$ cat src/rtl/bp_pkg.sv
// Shared types and helpers for the gshare branch predictor table controller.
package bp_pkg;

  localparam int CNT_W = 2;
  localparam logic [CNT_W-1:0] CNT_INIT = 2'b01;

  typedef enum logic [1:0] {
    INIT   = 2'd0,
    IDLE   = 2'd1,
    LK_RD  = 2'd2,
    UPD_WR = 2'd3
  } bp_state_t;

  // Two-bit saturating counter step: taken counts up to 3, not taken down to 0.
  function automatic logic [CNT_W-1:0] sat_update(input logic [CNT_W-1:0] cnt,
                                                  input logic            taken);
    logic [CNT_W-1:0] res;
    if (taken) begin
      res = (cnt == '1) ? cnt : cnt + CNT_W'(1);
    end else begin
      res = (cnt == '0) ? cnt : cnt - CNT_W'(1);
    end
    return res;
  endfunction

endpackage

$ cat src/rtl/bp_upd_fifo.sv
// Small synchronous FIFO holding resolved branches until the table is free.
module bp_upd_fifo #(
  parameter int DATA_W = 7,
  parameter int DEPTH  = 4
) (
  input  logic              clk,
  input  logic              reset,
  input  logic              push,
  input  logic [DATA_W-1:0] push_data,
  input  logic              pop,
  output logic [DATA_W-1:0] head_data,
  output logic              full,
  output logic              empty
);

  localparam int PTR_W  = (DEPTH > 1) ? $clog2(DEPTH) : 1;
  localparam int FILL_W = $clog2(DEPTH + 1);

  logic [DATA_W-1:0] mem_q [DEPTH];
  logic [DATA_W-1:0] mem_d [DEPTH];
  logic [PTR_W-1:0]  wr_ptr_q, wr_ptr_d;
  logic [PTR_W-1:0]  rd_ptr_q, rd_ptr_d;
  logic [FILL_W-1:0] count_q, count_d;
  logic              do_push;
  logic              do_pop;

  assign full      = (count_q == FILL_W'(DEPTH));
  assign empty     = (count_q == '0);
  assign head_data = mem_q[rd_ptr_q];
  assign do_push   = push && !full;
  assign do_pop    = pop && !empty;

  // Next storage, pointer and occupancy values; pointers wrap because DEPTH is a power of two.
  always_comb begin
    mem_d    = mem_q;
    wr_ptr_d = wr_ptr_q;
    rd_ptr_d = rd_ptr_q;
    count_d  = count_q;
    if (do_push) begin
      mem_d[wr_ptr_q] = push_data;
      wr_ptr_d        = wr_ptr_q + PTR_W'(1);
    end
    if (do_pop) begin
      rd_ptr_d = rd_ptr_q + PTR_W'(1);
    end
    case ({do_push, do_pop})
      2'b10:   count_d = count_q + FILL_W'(1);
      2'b01:   count_d = count_q - FILL_W'(1);
      default: count_d = count_q;
    endcase
  end

  // Pointer and occupancy registers; a reset flushes the queue.
  always_ff @(posedge clk) begin
    if (reset) begin
      wr_ptr_q <= '0;
      rd_ptr_q <= '0;
      count_q  <= '0;
    end else begin
      wr_ptr_q <= wr_ptr_d;
      rd_ptr_q <= rd_ptr_d;
      count_q  <= count_d;
    end
  end

  // Entry storage; contents are meaningless while empty so it carries no reset.
  always_ff @(posedge clk) begin
    mem_q <= mem_d;
  end

endmodule

$ cat src/rtl/bp_table_ctrl.sv
// Arbiter for the single-ported gshare counter table: init sweep, fetch lookups,
// queued read-modify-write training updates and the global history register.
module bp_table_ctrl
  import bp_pkg::*;
#(
  parameter int IDX_W  = 6,
  parameter int QDEPTH = 4
) (
  input  logic             clk,
  input  logic             reset,
  input  logic             lookup_valid,
  input  logic [IDX_W-1:0] lookup_pc,
  output logic             lookup_ready,
  output logic             pred_valid,
  output logic             pred_taken,
  output logic [IDX_W-1:0] pred_index,
  input  logic             resolve_valid,
  input  logic [IDX_W-1:0] resolve_index,
  input  logic             resolve_taken,
  output logic             resolve_ready,
  output logic             tbl_en,
  output logic             tbl_we,
  output logic [IDX_W-1:0] tbl_addr,
  output logic [CNT_W-1:0] tbl_wdata,
  input  logic [CNT_W-1:0] tbl_rdata,
  output logic [IDX_W-1:0] ghr,
  output logic             init_done
);

  // Queue entry; declared here because the index width follows IDX_W.
  typedef struct packed {
    logic [IDX_W-1:0] index;
    logic             taken;
  } upd_entry_t;

  bp_state_t        state_q, state_d;
  logic [IDX_W-1:0] sweep_q, sweep_d;
  logic             init_done_q, init_done_d;
  logic [IDX_W-1:0] ghr_q, ghr_d;
  logic [IDX_W-1:0] lk_idx_q, lk_idx_d;
  logic [IDX_W-1:0] upd_idx_q, upd_idx_d;
  logic             upd_taken_q, upd_taken_d;
  logic             pred_valid_q, pred_valid_d;
  logic             pred_taken_q, pred_taken_d;
  logic [IDX_W-1:0] pred_index_q, pred_index_d;

  logic             q_push, q_pop, q_full, q_empty;
  upd_entry_t       q_in, q_head;
  logic             start_upd;
  logic             lookup_ready_c, resolve_ready_c;
  logic             tbl_en_c, tbl_we_c;
  logic [IDX_W-1:0] tbl_addr_c;
  logic [CNT_W-1:0] tbl_wdata_c;

  assign q_in.index = resolve_index;
  assign q_in.taken = resolve_taken;

  bp_upd_fifo #(
    .DATA_W ($bits(upd_entry_t)),
    .DEPTH  (QDEPTH)
  ) u_fifo (
    .clk       (clk),
    .reset     (reset),
    .push      (q_push),
    .push_data (q_in),
    .pop       (q_pop),
    .head_data (q_head),
    .full      (q_full),
    .empty     (q_empty)
  );

  // Next-state, arbitration, table strobes and history update.
  always_comb begin
    state_d         = state_q;
    sweep_d         = sweep_q;
    init_done_d     = init_done_q;
    ghr_d           = ghr_q;
    lk_idx_d        = lk_idx_q;
    upd_idx_d       = upd_idx_q;
    upd_taken_d     = upd_taken_q;
    pred_valid_d    = 1'b0;
    pred_taken_d    = pred_taken_q;
    pred_index_d    = pred_index_q;
    tbl_en_c        = 1'b0;
    tbl_we_c        = 1'b0;
    tbl_addr_c      = '0;
    tbl_wdata_c     = '0;
    q_pop           = 1'b0;
    start_upd       = 1'b0;
    lookup_ready_c  = (state_q == IDLE) && init_done_q && !q_full;
    resolve_ready_c = init_done_q && !q_full;
    q_push          = resolve_valid && resolve_ready_c && !reset;

    if (q_push) begin
      ghr_d = {ghr_q[IDX_W-2:0], resolve_taken};
    end

    case (state_q)
      INIT: begin
        tbl_en_c    = 1'b1;
        tbl_we_c    = 1'b1;
        tbl_addr_c  = sweep_q;
        tbl_wdata_c = CNT_INIT;
        sweep_d     = sweep_q + IDX_W'(1);
        if (sweep_q == '1) begin
          state_d     = IDLE;
          init_done_d = 1'b1;
        end
      end
      IDLE: begin
        if (q_full) begin
          start_upd = 1'b1;
        end else if (lookup_valid) begin
          tbl_en_c   = 1'b1;
          tbl_addr_c = lookup_pc ^ ghr_q;
          lk_idx_d   = lookup_pc ^ ghr_q;
          state_d    = LK_RD;
        end else if (!q_empty) begin
          start_upd = 1'b1;
        end
        if (start_upd) begin
          q_pop       = 1'b1;
          tbl_en_c    = 1'b1;
          tbl_addr_c  = q_head.index;
          upd_idx_d   = q_head.index;
          upd_taken_d = q_head.taken;
          state_d     = UPD_WR;
        end
      end
      LK_RD: begin
        pred_valid_d = 1'b1;
        pred_taken_d = tbl_rdata[1];
        pred_index_d = lk_idx_q;
        state_d      = IDLE;
      end
      UPD_WR: begin
        tbl_en_c    = 1'b1;
        tbl_we_c    = 1'b1;
        tbl_addr_c  = upd_idx_q;
        tbl_wdata_c = sat_update(tbl_rdata, upd_taken_q);
        state_d     = IDLE;
      end
      default: begin
        state_d = INIT;
        sweep_d = '0;
      end
    endcase
  end

  // Controller registers; reset drops any in-flight lookup or update and restarts the sweep.
  always_ff @(posedge clk) begin
    if (reset) begin
      state_q      <= INIT;
      sweep_q      <= '0;
      init_done_q  <= 1'b0;
      ghr_q        <= '0;
      lk_idx_q     <= '0;
      upd_idx_q    <= '0;
      upd_taken_q  <= 1'b0;
      pred_valid_q <= 1'b0;
      pred_taken_q <= 1'b0;
      pred_index_q <= '0;
    end else begin
      state_q      <= state_d;
      sweep_q      <= sweep_d;
      init_done_q  <= init_done_d;
      ghr_q        <= ghr_d;
      lk_idx_q     <= lk_idx_d;
      upd_idx_q    <= upd_idx_d;
      upd_taken_q  <= upd_taken_d;
      pred_valid_q <= pred_valid_d;
      pred_taken_q <= pred_taken_d;
      pred_index_q <= pred_index_d;
    end
  end

  // Outputs are held at zero for as long as reset is asserted.
  assign lookup_ready  = lookup_ready_c && !reset;
  assign resolve_ready = resolve_ready_c && !reset;
  assign tbl_en        = tbl_en_c && !reset;
  assign tbl_we        = tbl_we_c && !reset;
  assign tbl_addr      = tbl_addr_c;
  assign tbl_wdata     = tbl_wdata_c;
  assign pred_valid    = pred_valid_q && !reset;
  assign pred_taken    = pred_taken_q && !reset;
  assign pred_index    = reset ? '0 : pred_index_q;
  assign init_done     = init_done_q && !reset;
  assign ghr           = ghr_q;

endmodule

$ cat config.mk
export PLATFORM = asap7
export DESIGN_NAME = bp_table_ctrl
export DESIGN_NICKNAME = d
export VERILOG_FILES = /design/src/rtl/bp_pkg.sv /design/src/rtl/bp_upd_fifo.sv /design/src/rtl/bp_table_ctrl.sv
export SDC_FILE = /design/constraint.sdc
export NUM_CORES = 1
export LEC_CHECK = 0
export BUFFER_PORTS_ARGS = -buffer_cell BUFx2_ASAP7_75t_R
export CORE_MARGIN = 1
export CORE_UTILIZATION = 45
export CORNER = TC
export CTS_CLUSTER_DIAMETER = 8
export DETAILED_ROUTE_END_ITERATION = 10
export PLACE_DENSITY_LB_ADDON = 0.08
export SLEW_MARGIN = 10
export SYNTH_ARGS = -nofsm -noshare
export SYNTH_HDL_FRONTEND = slang
export SYNTH_HIERARCHICAL = 1
export SYNTH_MINIMUM_KEEP_SIZE = 0
export SYNTH_SLANG_ARGS = --single-unit
$ cat constraint.sdc
# times in ps, capacitances in fF
create_clock -name clk -period 370 [get_ports clk]
set_input_delay 74 -clock clk [delete_from_list [all_inputs] [get_ports clk]]
set_output_delay 74 -clock clk [all_outputs]
set_load 2 [all_outputs]
==> flow_metrics.py, run 1 <==
metrics = {
    "grt": {
        "grt_usage": 0.0728,
        "grt_pass1_wl_mm": 1.53,
        "grt_max_degree": 33,
        "grt_overflow_total": 0,
        "grt_pass1_vias": 3190,
    },
    "worst_setup_path": {
        "end_kind": "output port",
        "crit_path_top_delay_cell": "DFFHQNx1",
        "startpoint_type": "register",
        "critical_path.max_fanout": 7,
        "crit_chain": "BUFx3 > AND3x1 > OR2x2 > AO211x2 > INVx4 > AO221x1 > BUFx2",
        "crit_path_max_incr_delay_ps": 58,
        "worst_ep_arrival_time_ps": 290,
        "worst-setup-path-type": "reg -> out",
        "required_ps": 296,
    },
    "synth": {
        "yosysTopAreaCell": "DFFHQNx1",
        "yosysWarnings": 33,
        "synth_area_um2": 51.8,
        "synth_area_leaders": "DFFHQNx1 40%, NAND2x1 8.1%, OA211x2 7.0%, OA21x2 5.9%, AO21x1 4.2%",
        "synth_cell_types": 33,
        "synth-seq-cells": 71,
        "yosysSeqAreaShare": 0.399,
        "synth_top_area_frac": 0.399,
        "syn-num-nets": 412,
        "syn_inst": 393,
        "synth.avg_cell_area_um2": 0.132,
    },
    "floorplanning": {
        "pin_count": 46,
        "chipHeight_um": 12.7,
        "rows": 39,
        "die_w_um": 12.7,
        "core_um2": 113,
        "start_util": 0.460,
        "die-area_um2": 162,
    },
    "cts": {
        "root_buffer": "BUFx4",
        "cts_tree": "built",
        "cts_buffers": 9,
        "clk_latency_ps": 62,
        "cts.path.max_buffers": 2,
        "cts_sinks": 71,
        "htree_num_levels": 3,
        "clk_pin_slew_ps": 23,
        "cts_hold_buffers": 0,
    },
    "detailed_routing": {
        "avgViaCountPerCell": 6.57,
        "wl_per_cell_um": 1.81,
        "drtPass1Iterations": 4,
        "routed_wl_um": 955,
        "wl_m2_um": 397,
        "ant_nets": 0,
        "drtIter0Drc": 110,
        "drc_errors": 0,
        "m3_wirelength_um": 460,
        "num_vias": 3463,
        "routed-wl-m4_um": 67,
    },
    "sta": {
        "hold_viol_final": 0,
        "post-route-min-period_ps": 364,
        "period_share": 0.984,
        "slew_headroom": 0.623,
        "setup_viol": 0,
        "skew_ps": 3.41,
        "rsz0062_at_grt": "yes",
        "worst_slew_pin_slew_ps": 121,
        "slew_violations": 0,
        "max_freq_ghz": 2.75,
    },
    "layout": {
        "drive_gt1_frac": 0.416,
        "areaGrowthSynthToFinish_pct": 13.1,
        "fin_nets": 464,
        "seqCellArea_um2": 20.7,
        "fill_cells": 616,
        "instances_no_fill": 527,
        "final_common_cell": "DFFHQNx1",
        "diodes": 0,
        "final_cell_mix": "70 x DFFHQNx1, 47 x NAND2x1, 41 x BUFx2, 38 x INVx1, 31 x OA211x2",
        "multi_input_area_um2": 26.4,
    },
    "min_path": {
        "holdCritPathClass": "in -> reg",
    },
    "placement": {
        "dp.cells": 505,
        "hpwlAfterDp_um": 684,
        "gp_congestion": 0.508,
        "port_buffers": 45,
    },
    "power": {
        "power_density_nw_per_um2": 7430,
        "max-vdd-ir-drop_uv": 2630,
        "finalPower_w": 0.000435,
        "leakage_nw": 61.2,
    },
    "run_status": {
        "status": "complete, no violations",
    },
    "job": {
        "drv_cap": 0,
    },
}
[state kept, by name (all words and copies together), names as in the netlist]
name             flops
ghr                  6
init_done_q          1
lk_idx_q             6
pred_index_q         6
pred_taken_q         1
pred_valid_q         1
state_q              2
sweep_q              6
u_fifo/count_q       3
u_fifo/mem_q        28
u_fifo/rd_ptr_q      2
u_fifo/wr_ptr_q      2
upd_idx_q            6
upd_taken_q          1
[area by class of cell]
type	count	share of cell area
clock buffer	14	0.0318
clock inverter	1	0.00124
inverter	43	0.0338
multi-input combinational	255	0.451
sequential	71	0.353
tap	78	0.0388
timing repair buffer	65	0.0900
[report_power, final]
group | switching (W) | internal [W] | leakage, nW
logic | 0.0000125 | 0.0000145 | 43.2
clock network | 0.0000793 | 0.0000953 | 2.52
registers | 0.00000306 | 0.000231 | 15.5
[timing repair]
item / CTS / global route
pin swaps: 7 / 3
resized for setup: 5 / 8
setup buffers: 5 / 2
setup endpoints to repair: 7 / 6
[layer usage]
layer,track usage,part of all wire
M3,0.143,0.48
M2,0.167,0.42
M4,0.0203,0.070
M7,0,0
M6,0,0
M5,0.0260,0.030
[worst max-delay path, delay by kind of cell, from the launching register on]
family          cells  cell delay [ps]
compound gates      2               65
flops               1               58
buf+inv             3               57
simple gates        2               48
[per-stage QoR]
step	TNS (ps)	util	cell area (um2)	hold WS, ps	setup slack [ps]
2_1_floorplan	0	-	51.8	54.1	18.9
3_3_place_gp	0	0.495	55.7	60.0	28.8
3_5_place_dp	0	0.495	55.7	58.7	22.5
4_1_cts	0	0.517	58.2	34.9	3.72
5_1_grt	-18.2	0.521	58.6	31.7	-4.16
6_report	0	0.521	58.6	36.4	5.91
[cells in the mapped netlist, drive strengths merged]
cell type	number
DFFHQN	71
NAND2	51
INV	43
OA211	31
OA21	30
AO21	28
NOR2	25
BUF	24
AND3	20
AND2	13
OAI21	9
OR3	8
XNOR2	8
AO221	6
OAI22	5
OR2	4
OR4	4
AOI21	3
XOR2	3
AO211	2
MAJ	2
AND4	1
AOI22	1
OR5	1
[worst paths after layout]
check                           to              start  slack (ps)  cells past startpoint
setup / recovery       tbl_addr[2]  u_fifo/count_q[1]           6                      7
hold / removal     u_fifo/mem_q[2]   resolve_index[1]          36                      2
setup reg to reg  u_fifo/mem_q[25]  u_fifo/count_q[0]          22                     10
hold reg to reg        init_done_q        init_done_q          59                      1
[cells by family after synthesis]
| family | synth area share |
|---|---|
| buf+inv | 0.0923 |
| compound gates | 0.247 |
| xor+xnor | 0.0343 |
| fa+ha+maj | 0.00506 |
| simple gates | 0.222 |
| flops | 0.399 |
Power figures use the tool's default switching activity.
==> inputs of run 2 (changes only) <==
--- a/config.mk
+++ b/config.mk
@@ -15,6 +15,4 @@
 export SLEW_MARGIN = 10
 export SYNTH_ARGS = -nofsm -noshare
 export SYNTH_HDL_FRONTEND = slang
-export SYNTH_HIERARCHICAL = 1
-export SYNTH_MINIMUM_KEEP_SIZE = 0
 export SYNTH_SLANG_ARGS = --single-unit
==> run 2 against run 1 <==
  * Sequential power about the same
  * Highest routed layer unchanged
  * Sequential share of layout area decreased by 0.11 points
  * Via count decreased by 3.6%
  * Count of clock-buffer cells in the layout decreased by 2
  * Combinational power increased by 2%
  * Wire length decreased by 3.4%
  * Worst hold slack got worse by 7.4 ps
  * Global-route usage decreased by 0.14 points
==> flow_metrics.py, run 2 <==
metrics = {
    "worst_setup_path": {
        "worst_ep_arrival_time_ps": 289,
        "worst-setup-path-type": "reg -> out",
        "critical_path.max_fanout": 6,
        "required_ps": 296,
        "end_kind": "output port",
        "startpoint_type": "register",
        "reg2reg_slack_ps": 64,
    },
    "floorplanning": {
        "die_w_um": 12.6,
        "rows": 38,
        "core_um2": 108,
        "pin_count": 46,
        "die-area_um2": 158,
        "start_util": 0.465,
        "chipHeight_um": 12.6,
    },
    "grt": {
        "grt_usage": 0.0714,
        "grt_max_degree": 30,
        "grt_pass1_wl_mm": 1.48,
        "grt_overflow_total": 0,
        "grt_pass1_vias": 3043,
    },
    "layout": {
        "final_cell_mix": "71 x DFFHQNx1, 48 x BUFx2, 40 x NAND2x1, 38 x INVx1, 30 x NOR2x1",
        "largest_register": "u_fifo.mem_q",
        "largest_reg_flops": 28,
        "final_area_um2": 58.8,
        "final_common_cell": "DFFHQNx1",
        "drive_gt1_frac": 0.444,
        "fill_cells": 584,
        "areaGrowthSynthToFinish_pct": 17.0,
        "diodes": 0,
        "fin_nets": 462,
        "final_util": 0.544,
    },
    "power": {
        "finalPower_w": 0.000413,
        "max-vdd-ir-drop_uv": 4030,
        "leakage_nw": 62.8,
        "power_density_nw_per_um2": 7030,
    },
    "synth": {
        "ys.flop_type": "DFFHQNx1",
        "synth.avg_cell_area_um2": 0.133,
        "synth_cell_types": 38,
        "synth_area_leaders": "DFFHQNx1 41%, NAND2x1 7.0%, OA211x2 6.0%, NOR2x1 5.2%, AO21x1 4.9%",
        "yosysWarnings": 1,
        "synth_common_cells": "71 x DFFHQNx1, 40 x NAND2x1, 38 x INVx1",
        "async_reset_ff_frac": 0,
        "syn_inst": 378,
        "synth_area_um2": 50.2,
        "synth-seq-cells": 71,
        "syn-num-nets": 397,
        "yosysSeqAreaShare": 0.412,
        "synth_top_area_frac": 0.412,
        "yosysTopAreaCell": "DFFHQNx1",
        "synth_most_common_cell": "DFFHQNx1",
    },
    "detailed_routing": {
        "drc_errors": 0,
        "wl_per_cell_um": 1.76,
        "drtPass1Iterations": 4,
        "avgViaCountPerCell": 6.37,
        "num_vias": 3338,
        "drtIter0Drc": 73,
        "ant_nets": 0,
        "routed_wl_um": 923,
    },
    "sta": {
        "worst_slew_pin_slew_ps": 78.7,
        "period_share": 0.982,
        "worst_slack_ps": 6.52,
        "hold_viol_final": 0,
        "post-route-min-period_ps": 363,
        "slew_headroom": 0.754,
        "slew_violations": 0,
        "setup_viol": 0,
        "max_freq_ghz": 2.75,
        "rsz0062_at_grt": "yes",
        "skew_ps": 6.49,
    },
    "cts": {
        "cts.path.max_buffers": 2,
        "clk_latency_ps": 65,
        "cts_buffers": 9,
        "cts_hold_buffers": 0,
        "htree_num_levels": 3,
        "cts_tree": "built",
        "root_buffer": "BUFx2",
        "clk_pin_slew_ps": 38,
        "cts_sinks": 71,
    },
    "min_path": {
        "holdCritPathClass": "in -> reg",
    },
    "placement": {
        "post_dp_cell_area_um2": 54.5,
        "gp_congestion": 0.537,
        "hpwlAfterDp_um": 633,
        "dp_slack_ps": 34.9,
        "port_buffers": 45,
    },
    "job": {
        "drv_cap": 0,
    },
    "run_status": {
        "status": "complete, no violations",
    },
}
-- run 2: path summary, 6_finish.rpt --
path                                        start                to  depth (start not counted)
worst max-delay path            u_fifo.count_q[1]       tbl_addr[1]                          6
worst min-delay path             resolve_index[2]  u_fifo.mem_q[10]                          2
worst max register to register  u_fifo.count_q[0]  u_fifo.mem_q[24]                          8
worst min register to register         sweep_q[4]        sweep_q[4]                          1
-- run 2: area by class of cell --
cell class	count	area, um2	share of cell area
clock buffers	12	1.37	0.0233
clock inverters	4	0.292	0.00496
inverters	39	1.74	0.0295
multi-input cells	249	26.1	0.445
flip-flops and latches	71	20.7	0.352
well taps	76	2.22	0.0377
repair buffers	73	6.30	0.107
-- run 2: kinds of logic after synthesis --
| kind of cell | after synthesis | share of synthesized area |
|---|---|---|
| adder cells (fa/ha/maj) | 2 | 0.00523 |
| buffers and inverters | 60 | 0.0784 |
| AND/OR/NAND/NOR | 128 | 0.236 |
| AO/OA/AOI/OAI | 106 | 0.233 |
| flip-flops | 71 | 0.412 |
| XOR/XNOR | 11 | 0.0351 |
-- run 2: worst max-delay path: stages, from the launching register on --
cell      delay (ps)
DFFHQNx1          65
AND3x1            28
AO21x2            33
AND3x4            32
AO21x1            23
OR2x2             25
BUFx6f            18
-- run 2: stage by stage --
| stage | hold WS [ps] | TNS, ps | instances |
|---|---|---|---|
| global route | 21.8 | -20.5 | 524 |
| finish | 29.0 | 0 | 524 |
| global placement | 60.2 | 0 | 489 |
| detailed placement | 61.2 | 0 | 489 |
| floorplan | 56.5 | 0 | 378 |
| CTS | 27.0 | 0 | 512 |
-- run 2: repair_timing --
action / in CTS / in global routing
cloned: 1 / 1
setup buffers: 6 / 11
pin swaps: 2 / 11
setup endpoints to repair: 7 / 7
gates resized for setup: 7 / 16
-- run 2: layer usage --
layer / wire, um / GRT usage
M2: 407 / 0.174
M3: 426 / 0.132
M4: 56 / 0.0187
M5: 32 / 0.0260
M6: 0 / 0
M7: 0 / 0
-- run 2: power by group --
part	switching, W	leakage (nW)	internal, W
sequential	0.00000329	15.5	0.000229
combinational	0.0000120	45.3	0.0000156
clock	0.0000836	2.01	0.0000694
total	0.0000989	62.8	0.000314
